`src/rtl/gf180mcu_ws_io__pwr_seq_pkg.sv`:
```
// Shared types and defaults for the GF180MCU IO pad-ring power sequencer.
// The state encoding is visible on the debug STATE output.
package gf180mcu_ws_io__pwr_seq_pkg;

    typedef enum logic [2:0] {
        ST_OFF      = 3'd0,
        ST_DEBOUNCE = 3'd1,
        ST_RAMP     = 3'd2,
        ST_SETTLE   = 3'd3,
        ST_READY    = 3'd4,
        ST_SHUTDOWN = 3'd5,
        ST_FAULT    = 3'd6
    } pwr_state_e;

    localparam int DEF_NSEG       = 4;
    localparam int DEF_DEB_CYC    = 16;
    localparam int DEF_SETTLE_CYC = 32;

    // One spare bit above the terminal count so a counter can never wrap.
    function automatic int cnt_width(input int n);
        return $clog2(n) + 1;
    endfunction

endpackage

```
`src/rtl/gf180mcu_ws_io__pwr_seq_if.sv`:
```
// Control/status bundle between the pad-ring power sequencer and its controller.
// All signals are levels with no valid/ready handshake: en, pg and clr_fault are
// sampled on every rising clock edge, and every sequencer output is a register.
interface gf180mcu_ws_io__pwr_seq_if
    import gf180mcu_ws_io__pwr_seq_pkg::*;
#(
    parameter int NSEG = DEF_NSEG
);
    logic            en;
    logic [NSEG-1:0] pg;
    logic            clr_fault;
    logic [NSEG-1:0] seg_en;
    logic [NSEG-1:0] iso;
    logic            ready;
    logic            fault;
    pwr_state_e      state;

    modport slave (
        input  en, pg, clr_fault,
        output seg_en, iso, ready, fault, state
    );

    modport master (
        output en, pg, clr_fault,
        input  seg_en, iso, ready, fault, state
    );
endinterface

```
`src/rtl/gf180mcu_ws_io__sync2.sv`:
```
// Two-flop synchronizer bank for asynchronous level inputs.
module gf180mcu_ws_io__sync2 #(
    parameter int W = 1
) (
    input  logic         clk_i,
    input  logic         resetn_i,
    input  logic [W-1:0] d_i,
    output logic [W-1:0] q_o
);
    logic [W-1:0] meta_q;
    logic [W-1:0] sync_q;

    always_ff @(posedge clk_i) begin
        if (!resetn_i) begin
            meta_q <= '0;
            sync_q <= '0;
        end else begin
            meta_q <= d_i;
            sync_q <= meta_q;
        end
    end

    assign q_o = sync_q;
endmodule

```
`src/rtl/gf180mcu_ws_io__pwr_seq.sv`:
```
// Pad-ring supply sequencer: debounces supply-good, enables segments in ascending
// order with an isolation settle window, shuts down in reverse, and latches supply loss.
module gf180mcu_ws_io__pwr_seq
    import gf180mcu_ws_io__pwr_seq_pkg::*;
#(
    parameter int NSEG       = DEF_NSEG,
    parameter int DEB_CYC    = DEF_DEB_CYC,
    parameter int SETTLE_CYC = DEF_SETTLE_CYC
) (
    input logic                      clk_i,
    input logic                      resetn_i,
    gf180mcu_ws_io__pwr_seq_if.slave pwr_if
);
    localparam int DEB_W = cnt_width(DEB_CYC);
    localparam int SET_W = cnt_width(SETTLE_CYC);
    localparam int IDX_W = (NSEG > 1) ? $clog2(NSEG) : 1;

    localparam logic [DEB_W-1:0] DEB_LAST = DEB_W'(DEB_CYC - 1);
    localparam logic [SET_W-1:0] SET_LAST = SET_W'(SETTLE_CYC - 1);
    localparam logic [IDX_W-1:0] IDX_LAST = IDX_W'(NSEG - 1);

    pwr_state_e      state_q,   state_d;
    logic [DEB_W-1:0] deb_cnt_q, deb_cnt_d;
    logic [SET_W-1:0] set_cnt_q, set_cnt_d;
    logic [IDX_W-1:0] idx_q,     idx_d;
    logic             sd_ph_q,   sd_ph_d;
    logic [NSEG-1:0]  seg_en_q,  seg_en_d;
    logic [NSEG-1:0]  iso_q,     iso_d;
    logic             ready_q,   ready_d;
    logic             fault_q,   fault_d;

    logic [NSEG-1:0]  pg_sync;
    logic             pg_all;
    logic             pg_lost;
    logic             powered;

    gf180mcu_ws_io__sync2 #(
        .W (NSEG)
    ) u_pg_sync (
        .clk_i    (clk_i),
        .resetn_i (resetn_i),
        .d_i      (pwr_if.pg),
        .q_o      (pg_sync)
    );

    assign pg_all  = &pg_sync;
    assign pg_lost = ~pg_all;
    assign powered = (state_q == ST_RAMP) || (state_q == ST_SETTLE) ||
                     (state_q == ST_READY) || (state_q == ST_SHUTDOWN);

    always_comb begin
        state_d   = state_q;
        deb_cnt_d = deb_cnt_q;
        set_cnt_d = set_cnt_q;
        idx_d     = idx_q;
        sd_ph_d   = sd_ph_q;
        seg_en_d  = seg_en_q;
        iso_d     = iso_q;
        ready_d   = 1'b0;
        fault_d   = fault_q;

        case (state_q)
            ST_OFF: begin
                seg_en_d = '0;
                iso_d    = '1;
                if (pwr_if.en) begin
                    state_d   = ST_DEBOUNCE;
                    deb_cnt_d = '0;
                end
            end
            ST_DEBOUNCE: begin
                if (!pwr_if.en) begin
                    state_d = ST_OFF;
                end else if (!pg_all) begin
                    deb_cnt_d = '0;
                end else if (deb_cnt_q == DEB_LAST) begin
                    state_d = ST_RAMP;
                    idx_d   = '0;
                end else begin
                    deb_cnt_d = deb_cnt_q + 1'b1;
                end
            end
            ST_RAMP: begin
                // Segment idx is not enabled yet, so an abort starts one below it.
                if (!pwr_if.en) begin
                    if (idx_q == '0) begin
                        state_d = ST_OFF;
                    end else begin
                        state_d = ST_SHUTDOWN;
                        idx_d   = idx_q - 1'b1;
                        sd_ph_d = 1'b0;
                    end
                end else begin
                    seg_en_d[idx_q] = 1'b1;
                    state_d         = ST_SETTLE;
                    set_cnt_d       = '0;
                end
            end
            ST_SETTLE: begin
                if (!pwr_if.en) begin
                    state_d = ST_SHUTDOWN;
                    sd_ph_d = 1'b0;
                end else if (set_cnt_q == SET_LAST) begin
                    iso_d[idx_q] = 1'b0;
                    if (idx_q == IDX_LAST) begin
                        state_d = ST_READY;
                    end else begin
                        idx_d   = idx_q + 1'b1;
                        state_d = ST_RAMP;
                    end
                end else begin
                    set_cnt_d = set_cnt_q + 1'b1;
                end
            end
            ST_READY: begin
                if (!pwr_if.en) begin
                    state_d = ST_SHUTDOWN;
                    idx_d   = IDX_LAST;
                    sd_ph_d = 1'b0;
                end else begin
                    ready_d = 1'b1;
                end
            end
            ST_SHUTDOWN: begin
                // Isolate first, drop the driver enable on the following cycle.
                if (!sd_ph_q) begin
                    iso_d[idx_q] = 1'b1;
                    sd_ph_d      = 1'b1;
                end else begin
                    seg_en_d[idx_q] = 1'b0;
                    sd_ph_d         = 1'b0;
                    if (idx_q == '0) begin
                        state_d = ST_OFF;
                    end else begin
                        idx_d = idx_q - 1'b1;
                    end
                end
            end
            ST_FAULT: begin
                seg_en_d = '0;
                iso_d    = '1;
                fault_d  = 1'b1;
                if (pwr_if.clr_fault && !pwr_if.en) begin
                    state_d = ST_OFF;
                    fault_d = 1'b0;
                end
            end
            default: begin
                state_d  = ST_OFF;
                seg_en_d = '0;
                iso_d    = '1;
            end
        endcase

        // Supply loss beats every other request, including a concurrent EN drop.
        if (pg_lost && powered) begin
            state_d  = ST_FAULT;
            seg_en_d = '0;
            iso_d    = '1;
            fault_d  = 1'b1;
            ready_d  = 1'b0;
        end
    end

    always_ff @(posedge clk_i) begin
        if (!resetn_i) begin
            state_q   <= ST_OFF;
            deb_cnt_q <= '0;
            set_cnt_q <= '0;
            idx_q     <= '0;
            sd_ph_q   <= 1'b0;
            seg_en_q  <= '0;
            iso_q     <= '1;
            ready_q   <= 1'b0;
            fault_q   <= 1'b0;
        end else begin
            state_q   <= state_d;
            deb_cnt_q <= deb_cnt_d;
            set_cnt_q <= set_cnt_d;
            idx_q     <= idx_d;
            sd_ph_q   <= sd_ph_d;
            seg_en_q  <= seg_en_d;
            iso_q     <= iso_d;
            ready_q   <= ready_d;
            fault_q   <= fault_d;
        end
    end

    assign pwr_if.seg_en = seg_en_q;
    assign pwr_if.iso    = iso_q;
    assign pwr_if.ready  = ready_q;
    assign pwr_if.fault  = fault_q;
    assign pwr_if.state  = state_q;
endmodule

```
`src/flat_wrapper.sv`:
```
// flat-port wrapper written by rule: the top's interface ports become plain ports
module gf180mcu_ws_io__pwr_seq_flat import gf180mcu_ws_io__pwr_seq_pkg::*;
#(
    parameter int NSEG       = DEF_NSEG,
    parameter int DEB_CYC    = DEF_DEB_CYC,
    parameter int SETTLE_CYC = DEF_SETTLE_CYC
)
  (clk_i, resetn_i, pwr_if_en, pwr_if_pg, pwr_if_clr_fault, pwr_if_seg_en, pwr_if_iso, pwr_if_ready, pwr_if_fault, pwr_if_state);
  gf180mcu_ws_io__pwr_seq_if #(.NSEG(NSEG)) pwr_if_i ();
  input logic clk_i;
  input logic resetn_i;
  input wire logic [$bits(pwr_if_i.en)-1:0] pwr_if_en;
  input wire logic [$bits(pwr_if_i.pg)-1:0] pwr_if_pg;
  input wire logic [$bits(pwr_if_i.clr_fault)-1:0] pwr_if_clr_fault;
  output wire logic [$bits(pwr_if_i.seg_en)-1:0] pwr_if_seg_en;
  output wire logic [$bits(pwr_if_i.iso)-1:0] pwr_if_iso;
  output wire logic [$bits(pwr_if_i.ready)-1:0] pwr_if_ready;
  output wire logic [$bits(pwr_if_i.fault)-1:0] pwr_if_fault;
  output wire logic [$bits(pwr_if_i.state)-1:0] pwr_if_state;
  assign pwr_if_i.en = pwr_if_en;
  assign pwr_if_i.pg = pwr_if_pg;
  assign pwr_if_i.clr_fault = pwr_if_clr_fault;
  assign pwr_if_seg_en = pwr_if_i.seg_en;
  assign pwr_if_iso = pwr_if_i.iso;
  assign pwr_if_ready = pwr_if_i.ready;
  assign pwr_if_fault = pwr_if_i.fault;
  assign pwr_if_state = pwr_if_i.state;
  gf180mcu_ws_io__pwr_seq #(.NSEG(NSEG), .DEB_CYC(DEB_CYC), .SETTLE_CYC(SETTLE_CYC)) u_core (.clk_i(clk_i), .resetn_i(resetn_i), .pwr_if(pwr_if_i));
endmodule
```
`config.mk`:
```
export PLATFORM = asap7
export DESIGN_NAME = gf180mcu_ws_io__pwr_seq_flat
export DESIGN_NICKNAME = d
export VERILOG_FILES = /design/src/rtl/gf180mcu_ws_io__pwr_seq_pkg.sv /design/src/rtl/gf180mcu_ws_io__pwr_seq_if.sv /design/src/rtl/gf180mcu_ws_io__sync2.sv /design/src/rtl/gf180mcu_ws_io__pwr_seq.sv /design/src/flat_wrapper.sv
export SDC_FILE = /design/constraint.sdc
export NUM_CORES = 1
export LEC_CHECK = 0
export CAP_MARGIN = 0
export CORE_MARGIN = 2.5
export CORE_UTILIZATION = 45
export CORNER = WC
export CTS_BUF_LIST = BUFx4_ASAP7_75t_R
export CTS_CLUSTER_SIZE = 12
export DETAILED_ROUTE_END_ITERATION = 8
export DONT_BUFFER_PORTS = 1
export HOLD_SLACK_MARGIN = 3.0
export PLACE_DENSITY_LB_ADDON = 0.25
export SYNTH_ARGS = -nofsm -noshare
export SYNTH_HDL_FRONTEND = slang
export SYNTH_SLANG_ARGS = --single-unit
```
`constraint.sdc`:
```
# times in ps, capacitances in fF
create_clock -name clk_i -period 710 [get_ports clk_i]
set_input_delay 142 -clock clk_i [delete_from_list [all_inputs] [get_ports clk_i]]
set_output_delay 142 -clock clk_i [all_outputs]
set_load 5 [all_outputs]
```
==> results.md, run 1 <==
* Min Clock Period, post-route at 469 ps
* Area delta synth->final at 1.83%
* Setup TNS at 0 ps
* Die ar. at 186 µm²
* Arrival @ worst endpoint at 327 ps
* Max Buffers Root-to-Sink at 2
* R2r endpoint: u_core.pwr_if.state[1]
* # clock sinks at 35
* Postcts setup bufs at 0
* Rel. slew slack at 0.258
* Hold depth at 1
* Post-DP HPWL at 454 µm
* Main area contributors after synthesis: DFFHQNx1 (31%), AO21x1 (6.0%), NOR2x1 (5.5%)
* Mean post-synth cell area at approximately 0.12 µm²
* Post-CTS sizing at 0
* Final GP Congestion at 0.572
* Worst-Skew Late Latency at 81 ps
* H-tree levels at 2
* DRT Pass-1 Iters at 4
* Antenna Diode Count at 0
* Critical Path Stages at 2
* GRT Residual Overflow at 0
* Setup crit start kind: flip-flop
* Cells on worst reg2reg path at 5
* Pwr dens at around 5700 nW/µm²
* Die height at ~14 µm
* HP Class: in -> reg
* Least-Margin Pin Slew at 237 ps
* First-pass GRT wire length at 1000 µm
* RR Startpoint: u_core.idx_q[0]
* Register area share after synthesis at 0.305
* Synthesized net count at 288
* Worst-path cell chain: INVx1, BUFx2
* Required time worst endpoint at 568 ps
* Synth top area share at 0.305
* Final setup fails at 0
* Die X at 13.6 µm
* Hold wc startpoint: resetn_i
* Vias in the first global route at about 2100
* CP peak stage delay at 85 ps
* Reg2reg setup slack at 257 ps
* Total core area at 71.4 µm²
* Hold-fix buffers, CTS at 0
* Cell taking the most area after synthesis: DFFHQNx1
* # DRC at 0
* Via count at 2328
* Status: finished clean
* Post-DR wirelength/cell at between 1.5 and 2 µm
* P_leak at 389 nW
* Seq cells post-synth at 35
* CTS root buf: BUFx4
* Post-Synthesis Cells at 280
* Syn. warnings at 1
* Buffers and inverters on the worst path at 2
* Row cnt at 31
* Max_cap viols at 0
* Nets@finish at 273
* Vias per inst at about 7.1
* Port buffer count at 0
* Cell area after synthesis at 33.5 µm²
* Share of layout cells above drive strength 1 at 0.274
* Finished Cell Area at 34.1 µm²
* CTS tree: built
* Maximum fanout along the worst path at 15
* VDD IR max at 1.31 mV
* Overall Global Routing Usage at 0.0413
* Critical path type: reg -> out
* Post-synthesis cell type count at 35
* IO Count at 21
* Critical path's top delay family: buffers and inverters
* Worst Setup End Kind: output port
* Clk slew on worst S/H paths at between 30 and 40 ps
* Slowest cell on the critical path: DFFHQNx1
* Async S/R FF share, synth at 0
* Number of DRC markers in iteration 0 at 73
* WL final at 630 µm
* Final Hold Vio Count at 0
* Final-report max-slew violation count at 0
* Initial Util at 0.469
* Total CTS buffers at 5
* Layout Skew at 5.86 ps
* Placed cell areas at approximately 33 µm²
* Fin crit share at 0.660
* Main flop type after synthesis: DFFHQNx1
* Largest net degree at the start of global routing at 26
* Final ANT Viol Nets at 0
* Unrepaired setup endpoints after global routing: no
* Hold Path End: u_core.deb_cnt_q[4]
* Fmax at 2.13 GHz
## worst register-to-register path, delay by kind of cell (launching register included)
| kind | cells | stage delay (ps) |
|---|---|---|
| flops | 1 | 158 |
| compound gates | 3 | 174 |
| simple gates | 2 | 121 |
## layout by cell type (no fill, tap or decap), types with 5 or more instances in the layout
cell      Yosys  final
DFFHQNx1     35     35
INVx1        25     25
AO21x1       23     23
NOR2x1       21     21
AND2x2       19     19
AND3x1       15     15
OA211x2      14     14
AOI21x1      14     14
NAND2x1      13     13
OA21x2       11     11
OR3x1        10     10
OAI21x1       8      8
AND4x1        7      7
OR4x1         6      6
OR2x2         5      5
BUFx4         0      5
## metrics by stage
stage | total power [W] | utilization | hold WS, ps | cells | setup WS [ps]
final | 0.000193 | 0.477 | 58.0 | 328 | 241
after global routing | 0.000200 | 0.477 | 53.8 | 328 | 232
after CTS | 0.000193 | 0.477 | 56.6 | 328 | 239
after detailed placement | 0.000166 | 0.467 | 72.1 | 320 | 263
after global placement | 0.000166 | 0.467 | 71.7 | 320 | 269
after floorplan | 0.000165 | - | 71.7 | 280 | 248
## Yosys cell counts, types with 2 or more instances
library cell / instances
OA21x2: 11
AND5x1: 3
OR3x1: 10
AOI21x1: 14
INVx1: 25
XNOR2x2: 2
OR2x2: 5
AND2x2: 19
BUFx3: 3
BUFx6f: 4
AND3x1: 15
AO21x1: 23
OAI21x1: 8
NAND2x1: 13
DFFHQNx1: 35
AOI211x1: 4
OR5x1: 3
OA211x2: 14
AO32x1: 2
OR4x1: 6
NOR2x1: 21
BUFx2: 19
OR4x2: 3
AND4x1: 7
## layout make-up
type / count / area [µm²]
clock inverters: 3 / 0.233
fillers: 373 / 37.3
multi-input cells: 193 / 19.9
clock buffers: 5 / 0.510
well taps: 62 / 1.81
inverters: 26 / 1.15
repair buffers: 4 / 0.292
flip-flops and latches: 35 / 10.2
## kinds of logic after synthesis
logic type | count (synthesis) | share of synthesized area
flip-flops | 35 | 0.305
XOR/XNOR | 3 | 0.0144
AND/OR/NAND/NOR | 108 | 0.300
AO/OA/AOI/OAI | 82 | 0.280
buffers and inverters | 52 | 0.101
## how the worst max path moves through the flow
| stage | start | endpoint | slack (ps) |
|---|---|---|---|
| 2_1_floorplan | pwr_if_en | u_core.pwr_if.state[1] | 248 |
| 3_3_place_gp | u_core.idx_q[0] | u_core.pwr_if.state[1] | 269 |
| 3_5_place_dp | u_core.idx_q[0] | u_core.pwr_if.state[2] | 263 |
| 4_1_cts | u_core.pwr_if.state[1] | pwr_if_state[1] | 239 |
| 5_1_grt | u_core.pwr_if.state[1] | pwr_if_state[1] | 232 |
| 6_report | u_core.pwr_if.state[1] | pwr_if_state[1] | 241 |
## power breakdown
part	switching [W]	internal (W)	total (W)
Combinational	0.0000586	0.0000430	0.000102
Sequential	0.00000823	0.0000545	0.0000628
Clock	0.0000167	0.0000114	0.0000282
Total	0.0000835	0.000109	0.000193
## registers in the layout, indices dropped and copies added, names as in the netlist
signal and cells:
u_core.u_pg_sync.meta_q 4, u_core.u_pg_sync.q_o 4, u_core.pwr_if.state 3, u_core.set_cnt_q 6
u_core.idx_q 2, u_core.pwr_if.seg_en 4, u_core.pwr_if.iso 4, u_core.pwr_if.fault 1
u_core.pwr_if.ready 1, u_core.deb_cnt_q 5, u_core.sd_ph_q 1
## layer usage
| metal | part of all wire | GRT usage | up-vias | wire length, µm |
|---|---|---|---|---|
| M1 | - | - | 949 | - |
| M4 | 0.092 | 0.0180 | 16 | 58 |
| M6 | 0 | 0 | 0 | 0 |
| M7 | 0 | 0 | - | 0 |
| M5 | 0.032 | 0.0126 | 0 | 20 |
| M2 | 0.40 | 0.0926 | 1241 | 255 |
| M3 | 0.47 | 0.0778 | 122 | 295 |
Power figures use the tool's default switching activity.
==> run 2, diff against run 1 <==
Clock period 710 ps to 490 ps, I/O delays scaled along.
==> results.md, run 2 (synthesis results as in run 1) <==
* Min Clock Period, post-route at 470 ps
* Buffers and inverters on the worst path at 3 (+1)
* Final ANT Viol Nets at 0 (unchanged)
* Pwr dens at 8200 nW/µm² (+45%)
* Total core area at 71.4 µm² (unchanged)
* Clock power frac at 0.146 (about the same)
* Initial Util at 0.469 (unchanged)
* Total CTS buffers at 5 (unchanged)
* Switching power total at 0.000124 W (+48%)
* Rel. slew slack at 0.514 (+0.256)
* Finished Cell Area at 35.0 µm² (+2.6%)
* VDD IR max at 1.97 mV (+50%)
* # clock sinks at 35 (unchanged)
* Port buffer count at 0 (unchanged)
* Nets@finish at 284 (+4.0%)
* FILL cells at 383 (+2.7%)
* Post-CTS sizing at 0 (unchanged)
* Slowest cell on the critical path: DFFHQNx1
* Via count at 2418 (+3.9%)
* Share of layout cells above drive strength 1 at 0.303 (+0.0288)
* Die X at 13.6 µm (unchanged)
* Number of DRC markers in iteration 0 at 41 (-44%)
* Placed cell areas at 34.2 µm² (+2.7%)
* Worst-Skew Late Latency at 81 ps (about the same)
* Clk slew on worst S/H paths at 38 ps (about the same)
* Seq pwr share at 0.297 (-0.028)
* # DRC at 0 (unchanged)
* Largest net degree at the start of global routing at 25 (-3.8%)
* Largest register FFs at 6 (unchanged)
* Layout Skew at 5.80 ps (-0.0593 ps)
* Critical path type: reg -> out
* Unrepaired setup endpoints after global routing: no
* Top flop regs: u_core.set_cnt_q: 6 flops, u_core.deb_cnt_q: 5 flops
* Antenna Diode Count at 0 (unchanged)
* CTS root buf: BUFx4
* WL final at 636 µm (+0.95%)
* Required time worst endpoint at 392 ps (-176 ps)
* Max Buffers Root-to-Sink at 2 (unchanged)
* Worst Setup End Kind: output port
* CP peak stage delay at 91 ps (+6 ps)
* Maximum fanout along the worst path at 14 (-1)
* IO Count at 21 (unchanged)
* H-tree levels at 2 (unchanged)
* First-pass GRT wire length at 1010 µm (+1.2%)
* Fmax at 2.13 GHz
* Max_cap viols at 0 (unchanged)
* Worst-path cell chain: BUFx6f, INVx1, BUFx2
* Final Hold Vio Count at 0 (unchanged)
* Status: finished clean
* Least-Margin Pin Slew at 156 ps (-81.9 ps)
* Vias in the first global route at 2147 (+3.6%)
* Overall Global Routing Usage at 0.0419 (+0.000593)
* Die ar. at 186 µm² (unchanged)
* Setup crit start kind: flip-flop
* Arrival @ worst endpoint at 372 ps (+45 ps)
* Setup TNS at 0 ps (unchanged)
* Final setup fails at 0 (unchanged)
* Commonest non-fill, non-tap cell in the layout: DFFHQNx1
* Critical path's top delay family: buffers and inverters
* Die height at 13.6 µm (unchanged)
* Most frequent cells in the layout: DFFHQNx1 (35), INVx1 (25), AO21x1 (23), NOR2x1 (21), AND2x2 (19)
* Vias per inst at 7.13 (+0.50%)
* GRT Residual Overflow at 0 (unchanged)
* Final-report max-slew violation count at 0 (unchanged)
* Fin util at 0.490 (+0.0125)
* Post-DP HPWL at 480 µm (+5.7%)
* Post-DR wirelength/cell at 1.88 µm (-2.3%)
* HP Class: in -> reg
* CTS tree: built
* P_leak at 406 nW (+4.3%)
* Pint at 0.000162 W (+49%)
* Comb power frac at 0.557 (+0.029)
* Total power at 0.000287 W (+49%)
* Final GP Congestion at 0.543 (-5.2%)
* Row cnt at 31 (unchanged)
* Area delta synth->final at 4.49%
* Hold-fix buffers, CTS at 0 (unchanged)
* Fin crit share at 0.958
* Sw frac at 0.432 (-0.00100)
* Postcts setup bufs at 0 (unchanged)
* Most flops, register: u_core.set_cnt_q
* DRT Pass-1 Iters at 2 (-2)
[run 2: through the flow]
stage	cells	setup slack [ps]	hold slack, ps
5_1_grt	339	6.49	11.2
3_3_place_gp	331	70.7	72.0
6_report	339	20.4	14.3
2_1_floorplan	280	55.4	71.7
4_1_cts	339	20.6	13.3
3_5_place_dp	331	68.4	72.3
[run 2: final cells by class]
type	instances	area (µm²)	area share
repair buffers	15	1.18	0.0338
inverters	26	1.15	0.0329
clock inverters	3	0.233	0.00667
multi-input cells	193	19.9	0.568
clock buffers	5	0.510	0.0146
well taps	62	1.81	0.0517
flip-flops and latches	35	10.2	0.292
[run 2: final timing paths]
kind | slack, ps | startpoint | cells past startpoint | to
setup / recovery | 20 | u_core.pwr_if.state[2] | 3 | pwr_if_state[2]
hold reg to reg | 72 | u_core.u_pg_sync.meta_q[0] | 1 | u_core.u_pg_sync.q_o[0]
setup reg to reg | 59 | u_core.pwr_if.state[2] | 6 | u_core.idx_q[0]
hold / removal | 14 | resetn_i | 1 | u_core.set_cnt_q[4]
[run 2: layer usage]
layer / up-vias / global-route usage / share of wire / routed length [µm]
M1: 971 / - / - / -
M2: 1306 / 0.0942 / 0.42 / 265
M3: 122 / 0.0824 / 0.47 / 300
M4: 19 / 0.0165 / 0.086 / 55
M5: 0 / 0.00950 / 0.022 / 14
M6: 0 / 0 / 0 / 0
M7: - / 0 / 0 / 0
[run 2: power groups by stage]
stage	Sequential, W	Combinational (W)	Clock, W
2_1_floorplan	0.0000853	0.000154	0
3_3_place_gp	0.0000880	0.000159	0
3_5_place_dp	0.0000881	0.000159	0
4_1_cts	0.0000853	0.000159	0.0000427
5_1_grt	0.0000859	0.000168	0.0000445
6_report	0.0000853	0.000160	0.0000418
